## config.mk

```make
export PLATFORM = ihp-sg13g2
export DESIGN_NAME = uart_tx
export DESIGN_NICKNAME = d
export VERILOG_FILES = /design/src/rtl/uart_tx.sv
export SDC_FILE = /design/constraint.sdc
export NUM_CORES = 1
export LEC_CHECK = 0
export BUFFER_PORTS_ARGS = -buffer_cell sg13g2_buf_2
export CAP_MARGIN = 20
export CORE_MARGIN = 25
export CORE_UTILIZATION = 25
export CTS_CLUSTER_DIAMETER = 80
export CTS_CLUSTER_SIZE = 7
export DETAILED_ROUTE_END_ITERATION = 8
export GPL_ROUTABILITY_DRIVEN = 0
export SETUP_SLACK_MARGIN = 0.02
export SYNTH_ARGS = -nofsm -noshare
export SYNTH_HDL_FRONTEND = slang
export SYNTH_SLANG_ARGS = --single-unit
export TNS_END_PERCENT = 10
```

## constraint.sdc

```tcl
create_clock -name sys_clk -period 1.21 [get_ports sys_clk]
set_input_delay 0.363 -clock sys_clk [delete_from_list [all_inputs] [get_ports sys_clk]]
set_output_delay 0.363 -clock sys_clk [all_outputs]
set_load 0.01 [all_outputs]
```

## src/rtl/uart_tx.sv

```systemverilog
// uart_tx: 8-bit UART transmitter with a small transmit FIFO.
// Frame format is 8N1 by default. Defining UART_TX_PARITY_EN adds an even
// parity bit after data bit 7, giving 8E1 (11 bit times per frame).
// FIFO storage is a plain array with a registered read, so it maps to RAM.
module uart_tx #(
    parameter int CLKS_PER_BIT = 868,
    parameter int FIFO_DEPTH   = 4
) (
    input  logic       sys_clk,
    input  logic       rst,
    input  logic [7:0] tx_data,
    input  logic       tx_valid,
    output logic       tx_ready,
    output logic       tx_serial,
    output logic       tx_busy
);

    localparam int AW = $clog2(FIFO_DEPTH);
    localparam int CW = (CLKS_PER_BIT > 1) ? $clog2(CLKS_PER_BIT) : 1;
    localparam logic [CW-1:0] BAUD_LAST = CW'(CLKS_PER_BIT - 1);
    localparam logic [AW:0]   DEPTH_C   = (AW + 1)'(FIFO_DEPTH);

    localparam logic [2:0] IDLE   = 3'd0;
    localparam logic [2:0] START  = 3'd1;
    localparam logic [2:0] DATA   = 3'd2;
`ifdef UART_TX_PARITY_EN
    localparam logic [2:0] PARITY = 3'd3;
`endif
    localparam logic [2:0] STOP   = 3'd4;

    logic [7:0]    fifo_mem [FIFO_DEPTH];
    logic [AW-1:0] wr_ptr_reg;
    logic [AW-1:0] rd_ptr_reg;
    logic [AW:0]   count_reg;

    logic [2:0]    state_reg;
    logic [CW-1:0] baud_cnt_reg;
    logic [2:0]    bit_idx_reg;
    logic [7:0]    shift_reg;
    logic          tx_serial_reg;
`ifdef UART_TX_PARITY_EN
    logic          parity_reg;
`endif

    logic fifo_empty;
    logic push;
    logic pop;
    logic bit_end;

    // Handshake and pop decisions. A pop happens either from IDLE or at the
    // very end of a stop bit, so back-to-back frames have no idle gap.
    always_comb begin
        fifo_empty = (count_reg == '0);
        tx_ready   = (count_reg < DEPTH_C);
        push       = tx_valid && tx_ready && !rst;
        bit_end    = (baud_cnt_reg == BAUD_LAST);
        pop        = !fifo_empty &&
                     ((state_reg == IDLE) || ((state_reg == STOP) && bit_end));
        tx_busy    = (state_reg != IDLE) || !fifo_empty;
    end

    assign tx_serial = tx_serial_reg;

    // FIFO storage write port; no reset so it can live in RAM.
    always_ff @(posedge sys_clk) begin
        if (push) begin
            fifo_mem[wr_ptr_reg] <= tx_data;
        end
    end

    // FIFO pointers and occupancy; pointers wrap naturally (power-of-two depth).
    always_ff @(posedge sys_clk) begin
        if (rst) begin
            wr_ptr_reg <= '0;
            rd_ptr_reg <= '0;
            count_reg  <= '0;
        end else begin
            if (push) wr_ptr_reg <= wr_ptr_reg + 1'b1;
            if (pop)  rd_ptr_reg <= rd_ptr_reg + 1'b1;
            case ({push, pop})
                2'b10:   count_reg <= count_reg + 1'b1;
                2'b01:   count_reg <= count_reg - 1'b1;
                default: count_reg <= count_reg;
            endcase
        end
    end

    // Frame sequencer: shifts the popped byte out LSB first, one bit per
    // CLKS_PER_BIT cycles, with the line value registered at each boundary.
    always_ff @(posedge sys_clk) begin
        if (rst) begin
            state_reg     <= IDLE;
            baud_cnt_reg  <= '0;
            bit_idx_reg   <= '0;
            shift_reg     <= '0;
            tx_serial_reg <= 1'b1;
`ifdef UART_TX_PARITY_EN
            parity_reg    <= 1'b0;
`endif
        end else begin
            case (state_reg)
                IDLE: begin
                    baud_cnt_reg <= '0;
                    if (pop) begin
                        shift_reg     <= fifo_mem[rd_ptr_reg];
`ifdef UART_TX_PARITY_EN
                        parity_reg    <= ^fifo_mem[rd_ptr_reg];
`endif
                        tx_serial_reg <= 1'b0;
                        state_reg     <= START;
                    end
                end
                START: begin
                    if (bit_end) begin
                        baud_cnt_reg  <= '0;
                        bit_idx_reg   <= '0;
                        tx_serial_reg <= shift_reg[0];
                        shift_reg     <= {1'b0, shift_reg[7:1]};
                        state_reg     <= DATA;
                    end else begin
                        baud_cnt_reg <= baud_cnt_reg + 1'b1;
                    end
                end
                DATA: begin
                    if (bit_end) begin
                        baud_cnt_reg <= '0;
                        if (bit_idx_reg == 3'd7) begin
`ifdef UART_TX_PARITY_EN
                            tx_serial_reg <= parity_reg;
                            state_reg     <= PARITY;
`else
                            tx_serial_reg <= 1'b1;
                            state_reg     <= STOP;
`endif
                        end else begin
                            bit_idx_reg   <= bit_idx_reg + 1'b1;
                            tx_serial_reg <= shift_reg[0];
                            shift_reg     <= {1'b0, shift_reg[7:1]};
                        end
                    end else begin
                        baud_cnt_reg <= baud_cnt_reg + 1'b1;
                    end
                end
`ifdef UART_TX_PARITY_EN
                PARITY: begin
                    if (bit_end) begin
                        baud_cnt_reg  <= '0;
                        tx_serial_reg <= 1'b1;
                        state_reg     <= STOP;
                    end else begin
                        baud_cnt_reg <= baud_cnt_reg + 1'b1;
                    end
                end
`endif
                STOP: begin
                    if (bit_end) begin
                        baud_cnt_reg <= '0;
                        if (pop) begin
                            shift_reg     <= fifo_mem[rd_ptr_reg];
`ifdef UART_TX_PARITY_EN
                            parity_reg    <= ^fifo_mem[rd_ptr_reg];
`endif
                            tx_serial_reg <= 1'b0;
                            state_reg     <= START;
                        end else begin
                            state_reg <= IDLE;
                        end
                    end else begin
                        baud_cnt_reg <= baud_cnt_reg + 1'b1;
                    end
                end
                default: begin
                    state_reg     <= IDLE;
                    baud_cnt_reg  <= '0;
                    tx_serial_reg <= 1'b1;
                end
            endcase
        end
    end

endmodule

```

# [After elaboration in Yosys (flattened, before gate mapping)]
# Memory sizes are Yosys's and may differ from the RTL's. A register that Yosys moved wholly into a read port is not among the register bits.
# Index checks and enable logic that the tools add are counted.
[totals] register_bits=32 latch_bits=0 mem_bits_rw=32 romBits=0 in_bits=11 out_inout_bits=3 word_cells=78 n_memories=1
[classes] n_addsub=6 n_mul=0 div_mod_pow=0 n_lt_le_gt_ge=1 n_eq_ne=13 shifts=0 n_mux=28 bitwise_logic=1 n_reduce_logical=20
[memory_table] name="fifo_mem" words=4 word_bits=8 rd=1 rd_ports_with_merged_regs=1 wr=1 line_no="31" source="logic [7:0] fifo_mem [FIFO_DEPTH];"
[ops] cell="8-bit two-way mux" n=5
[ops] cell="8-bit one-hot mux with 4 select lines" n=1
[ops] cell="3-bit two-way mux" n=8
[ops] cell="2-bit inequality test, second input constant" n=6
[ops] cell="3-bit one-hot mux with 2 select lines" n=2
[ops] cell="3-bit one-hot mux with 4 select lines" n=1
[ops] cell="10-bit by 1-bit adder with 10-bit output, second input constant" n=1
[ops] cell="10-bit equality test, second input constant" n=1
[ops] cell="5-bit AND reduction" n=2
[ops] cell="1-bit two-way mux" n=8
[ops] cell="3-bit by 1-bit adder with 3-bit output, second input constant" n=2
[ops] cell="3-bit equality test, second input constant" n=2
[ops] cell="3-bit logical NOT" n=2
[ops] cell="3-bit OR reduction" n=2
[ops] cell="2-bit by 1-bit adder with 2-bit output, second input constant" n=2
[ops] cell="1-bit logical AND" n=4
[ops] cell="2-bit two-way mux" n=2
[ops] cell="1-bit one-hot mux with 4 select lines" n=1
[ops] cell="4-bit AND reduction" n=1
[ops] cell="2-bit nonzero test" n=2
[ops] cell="4-bit nonzero test" n=1
[ops] cell="3-bit by 1-bit equality test with 1-bit output, second input constant" n=1
[ops] cell="3-bit by 2-bit equality test with 1-bit output, second input constant" n=1
[ops] cell="3-bit < comparator, second input constant" n=1
[ops] cell="other kinds (8)" n=10

# [Logic depth before layout (Yosys ltp)]
# Gate-level depths: netlist of run 1.
[depth] word_depth=7 ltp_mapped=7

# [Worst setup path before layout of run 1]
# OpenSTA, ideal clock, no wires.
[synth_timing] kind="input to register" start="input port rst" end="memory fifo_mem[0][0]" arrival_ns=1.141 slack_ns=-0.053 cell_stages=4 cell_sequence="buf_1 nand2b_1 nor4_2 mux2_1"
[synth_via] elab_chain_len=4
[synth_lines] element="start: declaration" line_no="10" source="input logic rst,"
[synth_lines] element="1-bit logical NOT" line_no="55" source="push = tx_valid && tx_ready && !rst;"
[synth_lines] element="1-bit logical AND" line_no="55"
[synth_lines] element="1-bit two-way mux" line_no="66" source="if (push) begin"
[synth_lines] element="1-bit two-way mux (implied by the code)" line_no="67" source="fifo_mem[wr_ptr_reg] <= tx_data;"
[synth_lines] element="end: declaration" line_no="31"
# Every way passes these cells.

# [Worst setup path in the final report of run 1]
[layout_timing] start="register baud_cnt_reg[3]" end="register bit_idx_reg[1]"
[layout_via] elab_chain_len=3 word_cells_on_any_way=4
[layout_lines] element="start: declaration" line_no="37" source="logic [CW-1:0] baud_cnt_reg;"
[layout_lines] element="start signal: assignment" line_no="121" source="baud_cnt_reg <= baud_cnt_reg + 1'b1;"
[layout_lines] element="start signal: assignment" line_no="141" source="baud_cnt_reg <= baud_cnt_reg + 1'b1;"
[layout_lines] element="start signal: assignment" line_no="169" source="baud_cnt_reg <= baud_cnt_reg + 1'b1;"
[layout_lines] element="10-bit equality test *" line_no="56" source="bit_end = (baud_cnt_reg == BAUD_LAST);"
[layout_lines] element="2-bit inequality test (no line)"
[layout_lines] element="4-bit AND reduction (no line) *"
[layout_lines] element="end signal: assignment" line_no="136" source="bit_idx_reg <= bit_idx_reg + 1'b1;"
[layout_lines] element="end: declaration" line_no="38" source="logic [2:0] bit_idx_reg;"
# Every way passes the cells marked *; elsewhere a longest branch is shown, timed or not.
# A chain may end at the register's enable or synchronous reset.

==> run summary, run 1 <==
Core area: 23010 um^2
Minimum clock period: 1.220 ns
Status: finished, violations left
Routed WL per cell: 22.69 um
Synth Warn #: 1
Row Count: 40
Sequential share of power: 47.9%
Die H: 202.9 um
Prevailing post-synth register cell: dfrbpq_1
Area growth, synth to finish: 31.02%
Distinct cells, synth: 33
Vias in the first global route: 2420
Fillers: 1469
Clock network power share: 33.0%
Max-cap violations: 0
Worst setup margin: -0.01030 ns
Simple logic cell fraction of the synthesized area: 16.21%
PD cells: 1123 nW/um^2
Post-synthesis compound-gate area fraction: 5.649%
DR WL Metal4: 186 um
Share of layout cells above drive strength 1: 15.71%
Area contributors post-synth: dfrbpq_1, mux2_1, mux4_1, nor3_1, nor2_1
FF-to-FF Start: baud_cnt_reg[3]$_SDFF_PP0_
Final hold vios: 0
Crit path top cell by count: buf_2
Pint: 0.006818 W
Metal2 wire length: 5.218 mm
Post-synth top area share: 55.33%
Clock latency on the worst-skew pair: 0.29 ns
First-pass GRT wire length: 15.29 mm
Critical path depth: 8
Post-DP HPWL: 6.834 mm
Syn Inst Count: 278
Initial antenna violation count: 0
Detailed-route DRC error count: 0
Critical path startpoint: baud_cnt_reg[3]$_SDFF_PP0_
Reg clk slew, reported paths: 0.03 ns
Via density: 5.571
Largest family of logic cells by synthesized area: simple AND/OR/NAND/NOR gates
Highest Clock Rate: 0.8195 GHz
Slowest stage delay, CP: 0.17 ns
Fin nets: 419
TritonCTS Buffers: 17
Initial detailed-routing violation count: 111
Final setup violating endpoints: 2
PortBufs: 13
Hold Path Origin: tx_data[7]
Hold WS: 0.2875 ns
Worst-case reg-to-reg path depth: 8
Tap cells: 0
Mapped Area: 5844 um^2
Htree depth: 4
Worst Path Max Fanout: 5
Drt pass-1 iters: 4
Avg Cell Area, Syn: 21.02 um^2
IO Count: 14
DIE WIDTH: 202.9 um
WL final: 9.530 mm
Worst path top cell family by delay: simple AND/OR/NAND/NOR gates
Gr usage total: 3.238%
Final Util: 33.28%
Largest net degree at the start of global routing: 17
Worst slack, placed: -0.003376 ns
Final worst-path cycle share: 100.9%
Hold Path Class: in -> reg
Clock Sinks: 66
Max clock buf depth: 2
Most frequent cells after synthesis: dfrbpq_1, mux2_1, nor2_1, nor3_1, nand2_1
Number of flip-flops in the largest register: 32
Synth Register Bits: 66
Crit-path cells: nand2b_1, nor4_2, buf_2, nand4_1, buf_4, buf_2, or4_1, a21oi_1
Peak VDD IR: 0.009103 V
Hold Crit Depth: 2
Clock tree root driver cell: buf_8
RSZ-0062 raised after global routing: true
Worst setup path category: reg -> reg
CTS tree: built
Layout Skew: 0.003134 ns
Measured slew at the worst slew-check pin: 0.3074 ns
Seq/Total Area, Yosys: 55.33%
Required time of the critical path: 1.37 ns
Post-synthesis mux area share: 15.77%
Failing checks: max-fanout violations, negative setup slack
Max-fanout violation count: 1
Crit end category: flop
Routed Metal3 length: 4.123 mm
Relative slew slack: 87.74%
XOR/XNOR Fraction of Synth Area: 3.726%
Most frequent cell after synthesis: dfrbpq_1
Comb power frac: 19.1%
Static Leak: 1005 nW
Total power: 0.008599 W
GR Overflow Total: 0
Vias: 2340
Initial core utilization: 25.40%
Fin. max-slew vios: 0
Startpoint Class: flop
Critical path arrival: 1.38 ns
Antenna diodes: 0
Slowest CP cell: dfrbpq_1
Crit path buffers/inverters: 3
Area leader, netlist: dfrbpq_1
Setup TNS: -0.01660 ns
DRT antenna net count: 0
Die ar.: 41170 um^2
Sw frac: 20.70%
Switching power: 0.001780 W
power by group through the flow:
stage | Clock (W) | Sequential (W) | Combinational (W)
2_1_floorplan | 0 | 0.00404 | 0.00124
3_3_place_gp | 0 | 0.00412 | 0.00156
3_5_place_dp | 0 | 0.00413 | 0.00159
4_1_cts | 0.00289 | 0.00412 | 0.00162
5_1_grt | 0.00299 | 0.00417 | 0.00182
6_report | 0.00284 | 0.00412 | 0.00164
timing repair:
item                       in CTS  in global routing
setup buffers                   1                  1
pin swaps                       4                  6
hold buffers                    0                  0
gates resized for setup        10                 12
setup endpoints to repair       8                 29
worst register-to-register path, stage delays in order, from the launching register on:
cell and delay, ns:
dfrbpq_1 0.17, nand2b_1 0.11, nor4_2 0.14, buf_2 0.13, nand4_1 0.12, buf_4 0.12, buf_2 0.08, or4_1 0.15
a21oi_1 0.07
layout by cell type, fill, tap and decap left out, types with 16 or more instances in the layout:
| cell type | count |
|---|---|
| tiehi | 66 |
| dfrbpq_1 | 61 |
| mux2_1 | 34 |
| buf_1 | 29 |
| inv_1 | 22 |
| buf_2 | 22 |
| nor2_1 | 20 |
| nor3_1 | 16 |
| buf_16 | 16 |
metal layers:
metal	GRT usage, %	vias up	share of wire [%]
Metal4	0	2	2.0
Metal5	0	-	0.010
Metal1	-	1260	-
Metal2	7.995	1028	55
Metal3	5.244	50	43
final cells by class:
type / instances / area (um^2) / share of cell area, %
flip-flops and latches: 66 / 3242 / 42.35
multi-input cells: 188 / 2466 / 32.20
clock buffers: 17 / 749.3 / 9.787
repair buffers: 61 / 600.6 / 7.844
tie cells: 66 / 479.0 / 6.256
clock inverters: 14 / 76.20 / 0.9953
inverters: 8 / 43.55 / 0.5687
per-stage QoR:
| stage | instances | cell area (um^2) |
|---|---|---|
| after floorplan | 343 | 6354 |
| after global placement | 388 | 6739 |
| after detailed placement | 388 | 6739 |
| after CTS | 419 | 7595 |
| after global routing | 420 | 7657 |
| final | 420 | 7657 |
final timing paths:
| kind | endpoint | slack [ns] |
|---|---|---|
| max reg2reg | bit_idx_reg[1]$_SDFFE_PP0P_ | -0.01 |
| min | fifo_mem[2][7]$_DFFE_PP_ | 0.29 |
| min reg2reg | shift_reg[7]$_SDFFE_PP0P_ | 0.31 |
| max | bit_idx_reg[1]$_SDFFE_PP0P_ | -0.01 |
logic make-up after synthesis:
kind of cell / after synthesis
XOR/XNOR: 15
AND/OR/NAND/NOR: 101
flip-flops: 66
buffers and inverters: 23
AO/OA/AOI/OAI: 30
other: 1
multiplexers: 42
Note: power is estimated with default switching activity, not from simulation.
==> run 2, diff against run 1 <==
clock period = 1.1 ns   (was 1.21 ns; I/O delays follow)
==> run summary, run 2 (synthesis results as in run 1) <==
WL final: 10.15 mm (+6.5%)
Startpoint Class: flop
Non-Filler Instances: 452 (+7.6%)
Initial antenna violation count: 0 (unchanged)
TritonCTS Buffers: 17 (unchanged)
Fin. max-slew vios: 0 (unchanged)
Detailed-route DRC error count: 0 (unchanged)
Tap cells: 0 (unchanged)
Setup TNS: -1.457 ns (-1.440 ns)
Pint: 0.007711 W (+13%)
CTS tree: built
Routing usage on Metal4: 0% (unchanged)
Post-DP HPWL: 7.155 mm (+4.7%)
Max-cap violations: 0 (unchanged)
Required time of the critical path: 1.27 ns (-0.10 ns)
Hold Path Class: in -> reg
Critical path arrival: 1.43 ns (+0.05 ns)
GR Layer Usage Metal3: 5.674% (+0.43 points)
Post-cts hold buffer count: 0 (unchanged)
GR Overflow Total: 0 (unchanged)
Drt pass-1 iters: 4 (unchanged)
Reg clk slew, reported paths: 0.03 ns (about the same)
Clock tree root driver cell: buf_8
Peak VDD IR: 0.01036 V (+14%)
Vias in the first global route: 2591 (+7.1%)
Clock network power share: 31.9% (-1.1 points)
Sequential share of power: 46.4% (-1.5 points)
Largest net degree at the start of global routing: 17 (unchanged)
Final setup violating endpoints: 20 (+18)
Comb power frac: 21.7% (+2.6 points)
PD cells: 1208 nW/um^2 (+7.6%)
Failing checks: max-fanout violations, negative setup slack
Final hold vios: 0 (unchanged)
Static Leak: 986.2 nW (-1.9%)
Vias: 2453 (+4.8%)
Clock latency on the worst-skew pair: 0.29 ns (about the same)
PortBufs: 13 (unchanged)
Worst setup margin: -0.1622 ns (-0.1519 ns)
Hold Crit Depth: 2 (unchanged)
IO Count: 14 (unchanged)
RSZ-0062 raised after global routing: true
Commonest non-fill, non-tap cells in the layout: tiehi, dfrbpq_1, buf_1
Grt Metal2 use: 8.322% (+0.33 points)
Clock Sinks: 66 (unchanged)
First-pass GRT wire length: 16.22 mm (+6.1%)
Worst setup path category: reg -> reg
Antenna diodes: 0 (unchanged)
Switching power: 0.002015 W (+13%)
Worst Path Max Fanout: 8 (+3)
Row Count: 40 (unchanged)
Worst-case reg-to-reg path depth: 8 (unchanged)
Routed WL per cell: 22.46 um (-1.0%)
Measured slew at the worst slew-check pin: 0.2982 ns (-0.009213 ns)
Status: finished, violations left
Total power: 0.009728 W (+13%)
Minimum clock period: 1.262 ns (+0.04185 ns)
Crit end category: flop
Commonest non-fill, non-tap cell in the layout: tiehi
DRT antenna net count: 0 (unchanged)
Busiest grt layer: Metal2
Final worst-path cycle share: 114.7% (+14 points)
Core area: 23010 um^2 (unchanged)
Area growth, synth to finish: 37.75%
Dpl cells: 406 (+4.6%)
Sw frac: 20.72% (about the same)
Initial detailed-routing violation count: 101 (-9.0%)
Initial core utilization: 25.40% (unchanged)
Via density: 5.427 (-2.6%)
Layout Skew: 0.003068 ns (-0.00006525 ns)
Max clock buf depth: 2 (unchanged)
Fin nets: 451 (+7.6%)
Htree depth: 4 (unchanged)
DIE WIDTH: 202.9 um (unchanged)
Max-fanout violation count: 1 (unchanged)
Highest Clock Rate: 0.7923 GHz (-3.3%)
Gr usage total: 3.432% (+0.19 points)
Number of flip-flops in the largest register: 32 (unchanged)
Die ar.: 41170 um^2 (unchanged)
Relative slew slack: 88.11% (+0.37 points)
Worst slack, placed: -0.1556 ns (-0.1522 ns)
Die H: 202.9 um (unchanged)
Share of layout cells above drive strength 1: 18.58% (+2.9 points)
==> run 2: power groups by stage <==
| stage | Combinational, W | Clock [W] | Sequential, W |
|---|---|---|---|
| 3_3_place_gp | 0.00186 | 0 | 0.00453 |
| 2_1_floorplan | 0.00137 | 0 | 0.00445 |
| 4_1_cts | 0.00205 | 0.00316 | 0.00452 |
| 6_report | 0.00211 | 0.00310 | 0.00451 |
| 5_1_grt | 0.00232 | 0.00327 | 0.00458 |
| 3_5_place_dp | 0.00190 | 0 | 0.00455 |
==> run 2: repair_timing <==
item                       4_1_cts  5_1_grt
resized for setup               25       13
setup endpoints to repair       32       34
pin swaps                       10       14
setup buffers                    9        6
==> run 2: worst max-delay path, stage by stage, from the launching register on <==
cell,delay (ns)
dfrbpq_1,0.17
nand2b_1,0.11
nor4_2,0.15
buf_2,0.13
nand4_1,0.12
buf_4,0.13
buf_1,0.08
or4_1,0.17
a21oi_2,0.08
==> run 2: metrics by stage <==
stage               instance area (um^2)  hold WS [ns]  utilization (%)
global placement                    6922        0.2963            30.09
detailed placement                  6922        0.2946            30.09
finish                              8050        0.2505            34.99
global route                        8050        0.2300            34.99
floorplan                           6354        0.2809                -
CTS                                 7929        0.2327            34.46
==> run 2: worst paths after layout <==
path | from | end | slack (ns)
setup / recovery | baud_cnt_reg[3]$_SDFF_PP0_ | bit_idx_reg[1]$_SDFFE_PP0P_ | -0.16
hold / removal | tx_data[4] | fifo_mem[3][4]$_DFFE_PP_ | 0.25
setup reg to reg | baud_cnt_reg[3]$_SDFF_PP0_ | bit_idx_reg[1]$_SDFFE_PP0P_ | -0.16
hold reg to reg | bit_idx_reg[2]$_SDFFE_PP0P_ | bit_idx_reg[2]$_SDFFE_PP0P_ | 0.30
==> run 2: area by class of cell <==
| cell class | instances | area [um^2] |
|---|---|---|
| fillers | 1456 | 14960 |
| clock inverters | 14 | 76.20 |
| multi-input cells | 188 | 2497 |
| inverters | 8 | 45.36 |
| repair buffers | 93 | 965.3 |
| flip-flops and latches | 66 | 3239 |
| tie cells | 66 | 479.0 |
| clock buffers | 17 | 749.3 |
==> run 2: metal layers <==
| metal | wire (um) | up-vias | share of wire (%) |
|---|---|---|---|
| Metal5 | 0 | - | 0 |
| Metal4 | 198 | 0 | 2.0 |
| Metal2 | 5479 | 1097 | 54 |
| Metal3 | 4474 | 28 | 44 |
| Metal1 | - | 1328 | - |
==> run 3, diff against run 2 <==
CTS_BUF_LIST = sg13g2_buf_16   (was not set)
PLACE_DENSITY = 0.49   (was not set)
==> run summary, run 3 (synthesis results as in run 1) <==
Status: finished, violations left
Failing checks: max-fanout violations, negative setup slack
WL final: 9.836 mm (-3.1%)
Layout Skew: 0.005194 ns (+0.002126 ns)
Worst-case reg-to-reg path depth: 7 (-1)
Initial antenna violation count: 0 (unchanged)
Critical path startpoint: state_reg[0]$_SDFFE_PP0P_
RSZ-0062 raised after global routing: true
Fin nets: 454 (+0.67%)
Critical path arrival: 0.85 ns (-0.58 ns)
Row Count: 40 (unchanged)
Routing usage on Metal4: 0% (unchanged)
Final Util: 34.87% (-0.12 points)
Share of layout cells above drive strength 1: 18.24% (-0.34 points)
End of the worst hold path: bit_idx_reg[2]$_SDFFE_PP0P_
Worst setup path category: reg -> out
PD cells: 1218 nW/um^2 (+0.79%)
R2r endpoint: bit_idx_reg[1]$_SDFFE_PP0P_
Max-cap violations: 0 (unchanged)
Max-fanout violation count: 1 (unchanged)
Die ar.: 41170 um^2 (unchanged)
Initial detailed-routing violation count: 113 (+12%)
Drt pass-1 iters: 4 (unchanged)
Total power: 0.009771 W (+0.45%)
Required time of the critical path: 0.77 ns (-0.50 ns)
R2R Setup Slk: -0.07 ns (+0.09 ns)
Crit end category: output pin
Worst Path Max Fanout: 4 (-4)
Hold Path Class: reg -> reg
Final setup violating endpoints: 16 (-20%)
Final hold vios: 0 (unchanged)
Tap cells: 0 (unchanged)
Busiest grt layer: Metal2
First-pass GRT wire length: 16.24 mm (about the same)
Peak VDD IR: 0.02572 V (+150%)
Worst setup margin: -0.07647 ns (+0.08568 ns)
Clock tree root driver cell: buf_16
Clock Sinks: 66 (unchanged)
CTS tree: built
Measured slew at the worst slew-check pin: 0.2688 ns (-0.02936 ns)
Number of flip-flops in the largest register: 32 (unchanged)
Highest Clock Rate: 0.8500 GHz (+7.3%)
Setup TNS: -0.8707 ns (+0.5860 ns)
IO Count: 14 (unchanged)
TritonCTS Buffers: 17 (unchanged)
Via density: 5.215 (-3.9%)
Post-DP HPWL: 7.003 mm (-2.1%)
Minimum clock period: 1.176 ns (-0.08568 ns)
Clock latency on the worst-skew pair: 0.21 ns (-0.08 ns)
Reg clk slew, reported paths: 0.02 ns (about the same)
Commonest non-fill, non-tap cell in the layout: tiehi
Max clock buf depth: 2 (unchanged)
Core area: 23010 um^2 (unchanged)
GR Overflow Total: 0 (unchanged)
Gr usage total: 3.448% (+0.016 points)
Area growth, synth to finish: 37.29%
Vias: 2373 (-3.3%)
PortBufs: 13 (unchanged)
GR Layer Usage Metal3: 5.873% (+0.20 points)
FF-to-FF Start: baud_cnt_reg[4]$_SDFF_PP0_
Detailed-route DRC error count: 0 (unchanged)
Fin. max-slew vios: 0 (unchanged)
Commonest non-fill, non-tap cells in the layout: tiehi, dfrbpq_1, buf_1
Initial core utilization: 25.40% (unchanged)
Routed WL per cell: 21.62 um (-3.8%)
Htree depth: 4 (unchanged)
Hold Path Origin: bit_idx_reg[2]$_SDFFE_PP0P_
DIE WIDTH: 202.9 um (unchanged)
Vias in the first global route: 2559 (-1.2%)
Static Leak: 986.6 nW (about the same)
Startpoint Class: flop
Final worst-path cycle share: 107.0% (-7.8 points)
Fillers: 1458 (+0.14%)
Largest net degree at the start of global routing: 17 (unchanged)
DRT antenna net count: 0 (unchanged)
Hold Crit Depth: 2 (unchanged)
Die H: 202.9 um (unchanged)
Antenna diodes: 0 (unchanged)
Grt Metal2 use: 8.142% (-0.18 points)
Relative slew slack: 89.28% (+1.2 points)
[run 3: cell types whose count changed in the layout (fill, tap and decap cells not counted), sizes merged]
cell and change:
buf +3
[run 3: worst max-delay path, stage by stage, from the launching register on]
cell,delay [ns]
dfrbpq_2,0.19
buf_2,0.08
nor3_2,0.12
buf_2,0.11
nand2_2,0.06
buf_8,0.08
[run 3: per-stage QoR]
step	hold WS [ns]	cell area (um^2)	setup slack [ns]	cells
floorplan	0.2809	6354	-0.1160	343
global placement	0.2970	6938	-0.1399	411
detailed placement	0.2972	6938	-0.1469	411
CTS	0.3059	7947	-0.1031	453
global route	0.3104	8023	-0.1922	455
finish	0.3033	8023	-0.07647	455
[run 3: worst max path at each step]
stage | to | depth (start not counted)
after floorplan | fifo_mem[0][0]$_DFFE_PP_ | 4
after global routing | shift_reg[6]$_SDFFE_PP0P_ | 7
after detailed placement | flop | 7
after CTS | shift_reg[3]$_SDFFE_PP0P_ | 6
final | tx_busy | 5
after global placement | flop | 7
[run 3: layer usage]
| metal | up-vias | routed length (um) |
|---|---|---|
| Metal5 | - | 0 |
| Metal4 | 0 | 80 |
| Metal3 | 18 | 4495 |
| Metal2 | 1020 | 5260 |
| Metal1 | 1335 | - |
[run 3: layout make-up]
class | instances | area [um^2] | area share (%)
clock buffers | 17 | 771.1 | 9.611
clock inverters | 14 | 76.20 | 0.9498
inverters | 8 | 43.55 | 0.5427
multi-input cells | 188 | 2498 | 31.14
flip-flops and latches | 66 | 3239 | 40.37
tie cells | 66 | 479.0 | 5.970
repair buffers | 96 | 916.3 | 11.42
[run 3: what timing repair did]
| item | CTS | global route |
|---|---|---|
| gates resized for setup | 19 | 14 |
| pin swaps | 9 | 15 |
| cloned | 0 | 0 |
| hold buffers | 0 | 0 |
| endpoints found under the setup margin | 30 | 33 |
| setup buffers | 11 | 3 |
[run 3: power breakdown]
part	switching [W]	internal [W]
clock network	0.000902	0.00226
registers	0.000265	0.00425
logic	0.000846	0.00124
total	0.00201	0.00776
